## config.mk

```make
export PLATFORM = asap7
export DESIGN_NAME = pll_rst_seq_flat
export DESIGN_NICKNAME = d
export VERILOG_FILES = /design/src/rtl/pll_rst_seq_pkg.sv /design/src/rtl/pll_rst_seq_if.sv /design/src/rtl/pll_rst_seq_sync_bit.sv /design/src/rtl/pll_rst_seq.sv /design/src/flat_wrapper.sv
export SDC_FILE = /design/constraint.sdc
export NUM_CORES = 1
export LEC_CHECK = 0
export BUFFER_PORTS_ARGS = -buffer_cell BUFx2_ASAP7_75t_R
export CAP_MARGIN = 10
export CORE_AREA = 1.5 1.5 8.9 8.4
export CORNER = BC
export CTS_CLUSTER_DIAMETER = 5
export DETAILED_ROUTE_END_ITERATION = 10
export DIE_AREA = 0 0 10.4 9.9
export GPL_ROUTABILITY_DRIVEN = 0
export PLACE_DENSITY = 0.82
export SYNTH_ARGS = -nofsm -noshare
export SYNTH_HDL_FRONTEND = slang
export SYNTH_SLANG_ARGS = --single-unit
```

## constraint.sdc

```tcl
# times in ps, capacitances in fF
create_clock -name clk -period 370 [get_ports clk]
set_clock_uncertainty 20 [all_clocks]
set_input_delay 74 -clock clk [delete_from_list [all_inputs] [get_ports clk]]
set_output_delay 74 -clock clk [all_outputs]
set_load 0.5 [all_outputs]
```

## src/rtl/pll_rst_seq_pkg.sv

```systemverilog
// pll_rst_seq_pkg: shared state encoding and counter sizing for the PLL reset sequencer
package pll_rst_seq_pkg;
  typedef enum logic [2:0] {
    ST_PWRDN,
    ST_RESET,
    ST_WAIT_LOCK,
    ST_STABLE,
    ST_RUN,
    ST_FAIL
  } state_e;
  function automatic int cnt_width(input int a, input int b, input int c);
    int m;
    m = (a > b) ? a : b;
    m = (m > c) ? m : c;
    return (m < 2) ? 1 : $clog2(m);
  endfunction
endpackage

```

## src/rtl/pll_rst_seq_if.sv

```systemverilog
// pll_rst_seq_if: PLL control/status and downstream reset signals of the sequencer
interface pll_rst_seq_if;
  logic       pll_locked;
  logic       req_reset;
  logic       pwrdwn_req;
  logic       pll_rst;
  logic       pll_pwrdwn;
  logic       sys_rst;
  logic       locked_out;
  logic       timeout_err;
  logic [3:0] retry_cnt;
  modport slave (
    input  pll_locked, req_reset, pwrdwn_req,
    output pll_rst, pll_pwrdwn, sys_rst, locked_out, timeout_err, retry_cnt
  );
  modport master (
    output pll_locked, req_reset, pwrdwn_req,
    input  pll_rst, pll_pwrdwn, sys_rst, locked_out, timeout_err, retry_cnt
  );
endinterface

```

## src/rtl/pll_rst_seq_sync_bit.sv

```systemverilog
// sync_bit: multi-flop synchronizer for a single asynchronous level, clears to 0 on reset
module sync_bit #(
  parameter int STAGES = 2
) (
  input  logic clk,
  input  logic rst,
  input  logic d_i,
  output logic q_o
);
  logic [STAGES-1:0] sync_q;
  always_ff @(posedge clk or posedge rst)
    if (rst) sync_q <= '0;
    else sync_q <= {sync_q[STAGES-2:0], d_i};
  assign q_o = sync_q[STAGES-1];
endmodule

```

## src/rtl/pll_rst_seq.sv

```systemverilog
// pll_rst_seq: drives PLL reset/power-down, retries lock on timeout, releases SYS_RST after stable lock
module pll_rst_seq
  import pll_rst_seq_pkg::*;
#(
  parameter int RST_PULSE_CYCLES    = 16,
  parameter int LOCK_TIMEOUT_CYCLES = 65536,
  parameter int STABLE_CYCLES       = 256,
  parameter int MAX_RETRIES         = 4,
  parameter int SYNC_STAGES         = 2
) (
  input logic           clk,
  input logic           rst,
  pll_rst_seq_if.slave  bus
);
  localparam int CW = cnt_width(RST_PULSE_CYCLES, LOCK_TIMEOUT_CYCLES, STABLE_CYCLES);
  localparam logic [CW-1:0] PULSE_END = CW'(RST_PULSE_CYCLES - 1);
  localparam logic [CW-1:0] TO_END    = CW'(LOCK_TIMEOUT_CYCLES - 1);
  // the sample that moves WAIT_LOCK into STABLE is the first of the stable run
  localparam logic [CW-1:0] STB_END   = CW'(STABLE_CYCLES - 2);
  state_e          state_q, state_d;
  logic [CW-1:0]   cnt_q, cnt_d;
  logic [3:0]      retry_q, retry_d, retry_inc;
  logic            req_q, lk, rise, restart;
  logic            pll_rst_q, pwrdwn_q, sys_rst_q, locked_q, err_q;
  sync_bit #(.STAGES(SYNC_STAGES)) u_sync (
    .clk (clk),
    .rst (rst),
    .d_i (bus.pll_locked),
    .q_o (lk)
  );
  assign rise      = bus.req_reset & ~req_q;
  assign retry_inc = retry_q + 4'd1;
  always_comb begin
    state_d = state_q;
    retry_d = retry_q;
    restart = 1'b0;
    if (bus.pwrdwn_req) state_d = ST_PWRDN;
    else if (state_q == ST_PWRDN || rise) begin
      state_d = ST_RESET;
      retry_d = '0;
      restart = 1'b1;
    end else begin
      case (state_q)
        ST_RESET:     state_d = (cnt_q == PULSE_END) ? ST_WAIT_LOCK : ST_RESET;
        ST_WAIT_LOCK: begin
          if (lk) state_d = ST_STABLE;
          else if (cnt_q == TO_END) begin
            retry_d = retry_inc;
            state_d = (retry_inc == 4'(MAX_RETRIES)) ? ST_FAIL : ST_RESET;
          end
        end
        ST_STABLE: begin
          if (!lk) state_d = ST_WAIT_LOCK;
          else if (cnt_q == STB_END) begin
            state_d = ST_RUN;
            retry_d = '0;
          end
        end
        ST_RUN:       state_d = lk ? ST_RUN : ST_RESET;
        default:      state_d = state_q;
      endcase
    end
  end
  assign cnt_d = (restart || state_d != state_q) ? '0 : (&cnt_q ? cnt_q : cnt_q + CW'(1));
  always_ff @(posedge clk or posedge rst)
    if (rst) begin
      state_q   <= ST_RESET;
      cnt_q     <= '0;
      retry_q   <= '0;
      req_q     <= 1'b0;
      pll_rst_q <= 1'b1;
      pwrdwn_q  <= 1'b0;
      sys_rst_q <= 1'b1;
      locked_q  <= 1'b0;
      err_q     <= 1'b0;
    end else begin
      state_q   <= state_d;
      cnt_q     <= cnt_d;
      retry_q   <= retry_d;
      req_q     <= bus.req_reset;
      pll_rst_q <= state_d inside {ST_RESET, ST_FAIL, ST_PWRDN};
      pwrdwn_q  <= state_d == ST_PWRDN;
      sys_rst_q <= state_d != ST_RUN;
      locked_q  <= state_d == ST_RUN;
      err_q     <= state_d == ST_FAIL;
    end
  assign bus.pll_rst     = pll_rst_q;
  assign bus.pll_pwrdwn  = pwrdwn_q;
  assign bus.sys_rst     = sys_rst_q;
  assign bus.locked_out  = locked_q;
  assign bus.timeout_err = err_q;
  assign bus.retry_cnt   = retry_q;
endmodule

```

## src/flat_wrapper.sv

```systemverilog
// flat-port wrapper written by rule: the top's interface ports become plain ports
module pll_rst_seq_flat import pll_rst_seq_pkg::*;
#(
  parameter int RST_PULSE_CYCLES    = 16,
  parameter int LOCK_TIMEOUT_CYCLES = 65536,
  parameter int STABLE_CYCLES       = 256,
  parameter int MAX_RETRIES         = 4,
  parameter int SYNC_STAGES         = 2
)
  (clk, rst, bus_pll_locked, bus_req_reset, bus_pwrdwn_req, bus_pll_rst, bus_pll_pwrdwn, bus_sys_rst, bus_locked_out, bus_timeout_err, bus_retry_cnt);
  pll_rst_seq_if bus_i ();
  input logic clk;
  input logic rst;
  input wire logic [$bits(bus_i.pll_locked)-1:0] bus_pll_locked;
  input wire logic [$bits(bus_i.req_reset)-1:0] bus_req_reset;
  input wire logic [$bits(bus_i.pwrdwn_req)-1:0] bus_pwrdwn_req;
  output wire logic [$bits(bus_i.pll_rst)-1:0] bus_pll_rst;
  output wire logic [$bits(bus_i.pll_pwrdwn)-1:0] bus_pll_pwrdwn;
  output wire logic [$bits(bus_i.sys_rst)-1:0] bus_sys_rst;
  output wire logic [$bits(bus_i.locked_out)-1:0] bus_locked_out;
  output wire logic [$bits(bus_i.timeout_err)-1:0] bus_timeout_err;
  output wire logic [$bits(bus_i.retry_cnt)-1:0] bus_retry_cnt;
  assign bus_i.pll_locked = bus_pll_locked;
  assign bus_i.req_reset = bus_req_reset;
  assign bus_i.pwrdwn_req = bus_pwrdwn_req;
  assign bus_pll_rst = bus_i.pll_rst;
  assign bus_pll_pwrdwn = bus_i.pll_pwrdwn;
  assign bus_sys_rst = bus_i.sys_rst;
  assign bus_locked_out = bus_i.locked_out;
  assign bus_timeout_err = bus_i.timeout_err;
  assign bus_retry_cnt = bus_i.retry_cnt;
  pll_rst_seq #(.RST_PULSE_CYCLES(RST_PULSE_CYCLES), .LOCK_TIMEOUT_CYCLES(LOCK_TIMEOUT_CYCLES), .STABLE_CYCLES(STABLE_CYCLES), .MAX_RETRIES(MAX_RETRIES), .SYNC_STAGES(SYNC_STAGES)) u_core (.clk(clk), .rst(rst), .bus(bus_i));
endmodule
```

==> reports/results.txt, run 1 <==
post-CTS sizing - 0
Post-DRT Antenna Nets - 0
Pins Over Slew Limit - 0
Reg2Reg Depth - 6
CTS Hold Bufs - 0
worst skew pair latency - 38 ps
CTS root buffer - BUFx2
RSZ-0062 raised after global routing - no
Initial Util - 57.3%
Worst-path clk slew - 22 ps
Final nets - 247
MaxCap Viol Count - 0
status - completed
Worst Hold Class - reg2reg
PortBufs - 13
area share of fa/ha/maj cells after synthesis - 0%
Post-synth ARST share - 100%
Syn Inst Count - 199
max_slew headroom - 66.5%
Mean Syn Cell Area - 0.143 um2
largest net degree at the start of global routing - 17
r2r startpoint - u_core.cnt_q[1]
core area - 49.6 um2
CTS tree - built
die area - 103 um2
Syn Std Cell Area - 28.4 um2
chip width - 10.4 um
worst slew pin tran - 107 ps
Setup crit end - u_core.cnt_q[13]
routed len/inst - 1.60 um
#FFs+latches synth - 31
Arrival @ worst endpoint - 304 ps
setup TNS - 0 ps
FMAX - 3340 MHz
Leak - 15.5 nW
dpl hpwl - 353 um
Crit. End Element - flip-flop
crit start category - flip-flop
Yosys cell types - 39
Detailed Route Iter0 Violations - 51
Final Setup Violations - 0
clock sink count - 31
largest family of logic cells by synthesized area - simple AND/OR/NAND/NOR gates
via/cell ratio - 6.72
Total Wirelength - 470 um
Tot GR Track Use - 5.65%
number of global-route vias before repair - 1778
IO Count - 14
cell row count - 25
simple-gate area share of the yosys netlist - 30.8%
Congestion Overflow GR - 0
R2R Setup Slk - 71 ps
first-pass GRT wire length - 779 um
post-CTS setup buffer count - 0
CP max FO - 16
DRC - 0
H-tree Lvls - 2
layout cell share with drive strength beyond 1 - 28.8%
Worst Path Required - 375 ps
worst hold slack - 12.4 ps
via count - 1968
post-synthesis compound-gate area fraction - 17.1%
DR pass1 iterations - 3
Hold Fails Final Rpt - 0
crit path from - u_core.cnt_q[1]
reg2reg end - u_core.cnt_q[13]
crit share post-route - 80.9%
CTS max path bufs - 2
Fillers - 264
Layout area overhead - 13.3%
critical path class - reg2reg
Yosys Warn Count - 1
minimum clock period - 299 ps
post-synthesis xor/xnor area fraction - 3.39%
die height - 9.90 um
Worst VDD drop - 0.00157 V
predominant post-synthesis flop cell - DFFASRHQNx1
Seq/Total Area, Yosys - 41.4%
n_diodes - 0
CTS Buf Count - 5
power density over the cells - 9020 nW/um2
==> flip-flops by register name, indices dropped and copies added, names as in the netlist <==
signal,count
u_core.bus.pll_pwrdwn,1
u_core.bus.locked_out,1
u_core.bus.pll_rst,1
u_core.u_sync.sync_q,2
u_core.bus.sys_rst,1
u_core.req_q,1
u_core.bus.timeout_err,1
u_core.bus.retry_cnt,4
u_core.cnt_q,16
u_core.state_q,3
==> worst min-delay path by stage <==
stage | start | endpoint | cells after the start
2_1_floorplan | u_core.u_sync.sync_q[0] | u_core.u_sync.sync_q[1] | 1
3_3_place_gp | u_core.u_sync.sync_q[0] | u_core.u_sync.sync_q[1] | 1
3_5_place_dp | u_core.u_sync.sync_q[0] | u_core.u_sync.sync_q[1] | 1
4_1_cts | u_core.u_sync.sync_q[0] | u_core.u_sync.sync_q[1] | 1
5_1_grt | bus_pll_locked | u_core.u_sync.sync_q[0] | 1
6_report | u_core.u_sync.sync_q[0] | u_core.u_sync.sync_q[1] | 1
==> where the power goes <==
part	switching [mW]	total, mW	internal (mW)
Clock	0.0452	0.0950	0.0498
Sequential	0.0122	0.108	0.0955
Combinational	0.0507	0.0876	0.0370
Total	0.108	0.290	0.182
==> logic make-up (layout without fill, tap and decap cells) <==
logic type / after synthesis / count (layout)
other cells: 1 / 31
flops: 31 / 31
compound gates: 41 / 41
xor+xnor: 6 / 6
buf+inv: 33 / 47
simple gates: 87 / 87
==> synthesized netlist by cell type, drive strengths merged, types with 2 or more instances <==
cell type,number,area [um2]
AND4,10,1.12
OR2,5,0.496
NOR3,3,0.481
OA211,2,0.233
OR4,9,0.962
OAI21,10,1.17
INV,23,1.01
AND2,3,0.262
OR5,2,0.233
OR3,9,0.889
AOI22,2,0.292
XOR2,3,0.481
BUF,10,1.04
NOR2,10,0.875
AND3,16,1.55
AO21,11,0.962
AOI21,4,0.467
NAND2,17,1.49
AO31,2,0.467
OA21,4,0.408
XNOR2,3,0.481
AO32,2,0.233
DFFASRHQN,31,11.8
AND5,2,0.233
==> critical path, stage by stage, from the launching register on <==
cell         delay (ps)
DFFASRHQNx1          55
OR4x1                53
OR3x1                33
OAI21x1              13
AND4x2               35
OA211x2              41
AND4x2               31
==> layout by cell type, fill, tap and decap left out, drive strengths merged, types with 4 or more instances in the layout <==
master     instances
DFFASRHQN         31
TIEHI             31
INV               24
BUF               23
NAND2             17
AND3              16
AO21              11
NOR2              10
OAI21             10
AND4              10
OR4                9
OR3                9
OR2                5
OA21               4
AOI21              4
==> cell type report <==
type,instances,area (um2),share of cell area (%)
multi-input cells,134,14.6,45.3
flip-flops and latches,31,11.8,36.5
well taps,50,1.46,4.53
tie cells,31,1.36,4.21
repair buffers,16,1.21,3.76
inverters,23,1.01,3.12
clock buffers,7,0.773,2.40
clock inverters,1,0.0729,0.226
==> metal layers <==
| layer | GRT usage [%] | wire length [um] | vias to the layer above |
|---|---|---|---|
| M1 | - | - | 752 |
| M2 | 12.5 | 184 | 1107 |
| M3 | 11.4 | 236 | 98 |
| M4 | 1.93 | 38 | 11 |
| M5 | 1.57 | 10 | 0 |
| M6 | 0 | 0 | 0 |
| M7 | 0 | 0 | - |
==> per-stage QoR <==
step | setup WS, ps | power, mW | cell area, um2 | utilization (%) | cells
after floorplan | 101 | 0.186 | 29.7 | - | 229
after global placement | 78.5 | 0.197 | 31.4 | 63.3 | 285
after detailed placement | 75.9 | 0.198 | 31.4 | 63.3 | 285
after CTS | 72.0 | 0.291 | 32.2 | 65.0 | 293
after global routing | 62.8 | 0.300 | 32.2 | 65.0 | 293
final | 70.6 | 0.290 | 32.2 | 65.0 | 293
Power figures use the tool's default switching activity.
==> inputs of run 2 (changes only) <==
- clock period: 370 -> 300 ps (I/O delays scaled with it)
==> run 2 against run 1 <==
  * Cell count up 1.4%
  * Via count decreased by 0.10%
  * Clock-buffer cell count is the same
  * Critical path type unchanged
  * Largest power group unchanged
==> reports/results.txt, run 2 (synthesized netlist as in run 1, its figures left out) <==
status - completed
Switching Fraction - 37.6% (+0.42 points)
DR pass1 iterations - 2 (-1)
IO Count - 14 (unchanged)
RSZ-0062 raised after global routing - no
Reg power frac - 37.7% (+0.6 points)
clock power share - 31.3% (-1.4 points)
Biggest register - u_core.cnt_q
crit share post-route - 95.9% (+15 points)
Worst Hold Class - in2reg
commonest non-fill, non-tap cells in the layout - DFFASRHQNx1 (31), TIEHIx1 (31), INVx1 (23)
wl on M2 - 184 um (unchanged)
Tot GR Track Use - 5.75% (+0.10 points)
R2R Setup Slk - 12 ps (-58 ps)
reg2reg end - u_core.cnt_q[12]
die area - 103 um2 (unchanged)
Initial Util - 57.3% (unchanged)
CP max FO - 16 (unchanged)
Comb pwr share - 31.0% (+0.8 points)
r2r startpoint - u_core.state_q[0]
CTS tree - built
first-pass GRT wire length - 793 um (+1.8%)
Pins Over Slew Limit - 0 (unchanged)
worst hold start - bus_pwrdwn_req
via/cell ratio - 6.62 (-1.4%)
clock sink count - 31 (unchanged)
hold depth - 1 (unchanged)
chip width - 10.4 um (unchanged)
final instance area - 32.5 um2 (+0.86%)
Min-Delay Endpoint - u_core.bus.pll_pwrdwn
Congestion Overflow GR - 0 (unchanged)
minimum clock period - 288 ps (-11.6 ps)
switching power - 0.132 mW (+22%)
crit-path max cell delay - 58 ps (+3 ps)
dpl hpwl - 349 um (-1.0%)
Placed Area - 31.5 um2 (+0.56%)
Final Util - 65.5% (+0.56 points)
Worst Path Required - 304 ps (-70 ps)
cell chain of the critical path - INVx1 > OR3x4 > AO21x1 > AO31x2 > AOI22x1 > AND4x2
Layout area overhead - 14.3%
Final nets - 251 (+1.6%)
critical path class - reg2reg
FMAX - 3470 MHz (+4.0%)
Final Setup Violations - 0 (unchanged)
n_diodes - 0 (unchanged)
Fillers - 250 (-5.3%)
non-filler cells, final - 297 (+1.4%)
WL M4 - 33 um (-13%)
Reg2Reg Depth - 6 (unchanged)
Worst-path clk slew - 23 ps (about the same)
Post-DRT Antenna Nets - 0 (unchanged)
Hold Fails Final Rpt - 0 (unchanged)
DRC - 0 (unchanged)
max_slew headroom - 63.1% (-3.5 points)
M3 routed WL - 225 um (-4.7%)
crit start category - flip-flop
Arrival @ worst endpoint - 292 ps (-12 ps)
cell row count - 25 (unchanged)
core area - 49.6 um2 (unchanged)
post-CTS setup buffer count - 0 (unchanged)
internal power component - 0.219 mW (+20%)
Detailed Route Iter0 Violations - 45 (-12%)
die height - 9.90 um (unchanged)
number of global-route vias before repair - 1852 (+4.2%)
CTS Buf Count - 5 (unchanged)
via count - 1966 (-0.10%)
Crit. End Element - flip-flop
largest net degree at the start of global routing - 19 (+2)
setup TNS - 0 ps (unchanged)
Slowest cell on crit path - DFFASRHQNx1
MaxCap Viol Count - 0 (unchanged)
total power - 0.351 mW (+21%)
dpl cells - 287 (+0.70%)
worst slew pin tran - 118 ps (+11.1 ps)
CTS root buffer - BUFx2
Worst VDD drop - 0.00226 V (+44%)
CTS max path bufs - 2 (unchanged)
power density over the cells - 10800 nW/um2 (+20%)
worst skew pair latency - 37 ps (about the same)
H-tree Lvls - 2 (unchanged)
routed len/inst - 1.53 um (-4.9%)
max reg flops - 16 (unchanged)
Leak - 15.8 nW (+2.1%)
PortBufs - 13 (unchanged)
Total Wirelength - 453 um (-3.6%)
layout cell share with drive strength beyond 1 - 30.0% (+1.2 points)
[run 2: stage by stage]
step / hold slack, ps / setup WS, ps
3_5_place_dp: 11.7 / 17.5
5_1_grt: 2.86 / 7.13
2_1_floorplan: 10.8 / 31.3
4_1_cts: 1.72 / 14.4
6_report: 5.09 / 12.2
3_3_place_gp: 11.0 / 20.9
[run 2: repair_timing]
action | CTS | global route
hold endpoints to repair | 1 | 1
resized for setup | 0 | 0
hold buffers | 1 | 1
[run 2: final cells by class]
cell class	instances	area [um2]	area share (%)
Clock buffer	7	0.714	2.20
Clock inverter	1	0.0875	0.269
Inverter	23	1.01	3.10
Multi-Input combinational cell	134	14.6	44.9
Sequential cell	31	11.8	36.2
Tap cell	50	1.46	4.49
Tie cell	31	1.36	4.17
Timing Repair Buffer	20	1.53	4.71
[run 2: worst max-delay path by stage]
| stage | start | end | slack [ps] | cells past startpoint |
|---|---|---|---|---|
| after floorplan | u_core.cnt_q[1] | u_core.cnt_q[0] | 31 | 8 |
| after global placement | u_core.state_q[0] | u_core.cnt_q[12] | 21 | 6 |
| after detailed placement | u_core.cnt_q[0] | u_core.cnt_q[4] | 18 | 6 |
| after CTS | u_core.cnt_q[0] | u_core.cnt_q[9] | 14 | 6 |
| after global routing | u_core.state_q[0] | u_core.cnt_q[4] | 7 | 6 |
| final | u_core.state_q[0] | u_core.cnt_q[12] | 12 | 6 |
[run 2: routing by layer]
layer  global-route usage [%]  up-vias  share of wire (%)
M1                          -      760                  -
M2                       13.3     1087                 41
M3                       11.3      109                 50
M4                       1.74       10                7.3
M5                       1.57        0                2.0
M6                          0        0                  0
M7                          0        -                  0
[run 2: critical path, delay by kind of cell, from the launching register on]
family / cells / cell delay [ps]
compound gates: 3 / 80
buf+inv: 1 / 29
flops: 1 / 58
simple gates: 2 / 81
[run 2: power groups by stage]
stage          registers (mW)  clock network [mW]  logic, mW
3_5_place_dp            0.136                   0      0.108
4_1_cts                 0.133               0.110      0.109
3_3_place_gp            0.136                   0      0.108
2_1_floorplan           0.133                   0     0.0962
6_report                0.133               0.110      0.109
5_1_grt                 0.134               0.115      0.115
==> inputs of run 3 (changes only) <==
- CORE_AREA: 1.5 1.5 8.9 8.4 -> 1.5 1.5 8.5 8.7
- DIE_AREA: 0 0 10.4 9.9 -> 0 0 10 10.2
- PLACE_DENSITY: 0.82 -> 0.83
==> run 3 against run 2 <==
  * Critical path depth did not move
  * Flip-flop and latch count did not move
  * Core utilization rose by 1.0 points
  * Hold slack got worse by 3.2 ps
  * Die area fell by 0.93%
  * Global-route usage rose by 0.29 points
  * Sequential share of layout area fell by 0.081 points
  * Non-clock buffer count did not move
  * Combinational power barely moved
  * Clock power barely moved
  * Fmax barely moved
  * Via count fell by 1.3%
  * Critical path type unchanged
  * Critical endpoint is now u_core.cnt_q[9]
  * Largest power group unchanged
  * Highest routed layer unchanged
==> reports/results.txt, run 3 (synthesized netlist as in run 1, its figures left out) <==
status - completed
cell chain of the critical path - OR4x1 > OR3x1 > OAI21x1 > AND4x2 > OA211x2 > AND4x2
Layout area overhead - 14.6%
register area - 11.8 um2 (unchanged)
CTS tree - built
commonest non-fill, non-tap cells in the layout - DFFASRHQNx1 (31), TIEHIx1 (31), INVx1 (23)
chip width - 10 um (-3.8%)
Fillers - 259 (+3.6%)
Post-DRT Antenna Nets - 0 (unchanged)
Worst-path clk slew - 23 ps (about the same)
worst slew pin tran - 117 ps (-1.71 ps)
Multi-input gate area - 14.6 um2 (unchanged)
via count - 1941 (-1.3%)
Congestion Overflow GR - 0 (unchanged)
top cell family by delay on the critical path - simple AND/OR/NAND/NOR gates
RSZ-0062 raised after global routing - no
cell row count - 26 (+4.0%)
PortBufs - 13 (unchanged)
via/cell ratio - 6.49 (-1.9%)
Detailed Route Iter0 Violations - 51 (+13%)
number of global-route vias before repair - 1766 (-4.6%)
Pins Over Slew Limit - 0 (unchanged)
DR pass1 iterations - 3 (+1)
clock sink count - 31 (unchanged)
Final Util - 66.6% (+1.0 points)
fin worst setup slack - 12.5 ps (+0.277 ps)
Biggest register - u_core.cnt_q
die area - 102 um2 (-0.93%)
core area - 48.9 um2 (-1.4%)
Slowest cell on crit path - DFFASRHQNx1
largest net degree at the start of global routing - 19 (unchanged)
die height - 10.2 um (+3.0%)
power density over the cells - 10900 nW/um2 (+0.54%)
crit-path max cell delay - 52 ps (-6 ps)
total power - 0.354 mW (+0.77%)
IO Count - 14 (unchanged)
Final Setup Violations - 0 (unchanged)
CP max FO - 16 (unchanged)
WP buf/inv - 0 (-1)
critical path class - reg2reg
max_slew headroom - 63.6% (+0.53 points)
Initial Util - 58.1% (+0.79 points)
first-pass GRT wire length - 802 um (+1.1%)
DRC - 0 (unchanged)
minimum clock period - 288 ps (-0.277 ps)
CTS root buffer - BUFx2
Worst Path Required - 305 ps (about the same)
Worst VDD drop - 0.00246 V (+9.2%)
layout cell share with drive strength beyond 1 - 30.0% (unchanged)
crit share post-route - 95.8% (about the same)
routed len/inst - 1.58 um (+3.5%)
Total Wirelength - 472 um (+4.2%)
post-CTS setup buffer count - 0 (unchanged)
crit start category - flip-flop
Hold Fails Final Rpt - 0 (unchanged)
worst skew pair latency - 38 ps (about the same)
Tot GR Track Use - 6.04% (+0.29 points)
Worst Hold Class - in2reg
CTS Buf Count - 5 (unchanged)
MaxCap Viol Count - 0 (unchanged)
Crit. End Element - flip-flop
n_diodes - 0 (unchanged)
Most common cell on crit path - AND4x2
dpl hpwl - 354 um (+1.4%)
Final nets - 251 (unchanged)
setup TNS - 0 ps (unchanged)
Setup WS pre-CTS - 19.5 ps (+1.96 ps)
CTS max path bufs - 2 (unchanged)
Arrival @ worst endpoint - 292 ps (about the same)
H-tree Lvls - 2 (unchanged)
max reg flops - 16 (unchanged)
FMAX - 3480 MHz (about the same)
Leak - 15.9 nW (+0.62%)
==> run 3: changes by cell type in the layout (fill, tap and decap cells not counted) <==
cell and change:
BUFx2 -1, BUFx3 +1
==> run 3: cell type report <==
cell class,count,area share (%)
tap,52,4.66
multi-input combinational,134,44.8
sequential,31,36.1
inverter,23,3.09
clock inverter,1,0.269
clock buffer,7,2.19
timing repair buffer,20,4.75
tie,31,4.16
==> run 3: per-stage QoR <==
step / hold WS [ps] / area (um2) / cells
global placement: 11.4 / 31.7 / 290
global route: 0.0851 / 32.6 / 299
CTS: 1.44 / 32.6 / 299
detailed placement: 11.3 / 31.7 / 290
floorplan: 10.8 / 29.7 / 229
finish: 1.85 / 32.6 / 299
==> run 3: routing by layer <==
layer	GRT usage [%]	up-vias	wire, um
M1	-	760	-
M2	13.4	1086	177
M3	12.6	84	250
M4	1.43	11	34
M5	1.82	0	10
M6	0	0	0
M7	0	-	0
==> run 3: worst paths after layout <==
| check | slack [ps] | cells past startpoint | end | startpoint |
|---|---|---|---|---|
| worst min-delay path | 2 | 1 | u_core.req_q | bus_req_reset |
| worst min register to register | 11 | 1 | u_core.u_sync.sync_q[1] | u_core.u_sync.sync_q[0] |
| worst max register to register | 12 | 6 | u_core.cnt_q[9] | u_core.cnt_q[2] |
| max in group asynchronous | 172 | 3 | u_core.cnt_q[0] | rst |
| min in group asynchronous | 25 | 2 | u_core.cnt_q[13] | rst |
| worst max-delay path | 12 | 6 | u_core.cnt_q[9] | u_core.cnt_q[2] |
==> run 3: where the power goes <==
group          internal [mW]  switching (mW)  leakage, nW
logic                 0.0473          0.0636         12.0
registers              0.118          0.0140         3.28
clock network         0.0544          0.0569        0.587
==> run 3: what timing repair did <==
action,4_1_cts,5_1_grt
hold buffers,1,0
gates resized for setup,0,0
endpoints found under the setup margin,0,0
endpoints found under the hold margin,1,0
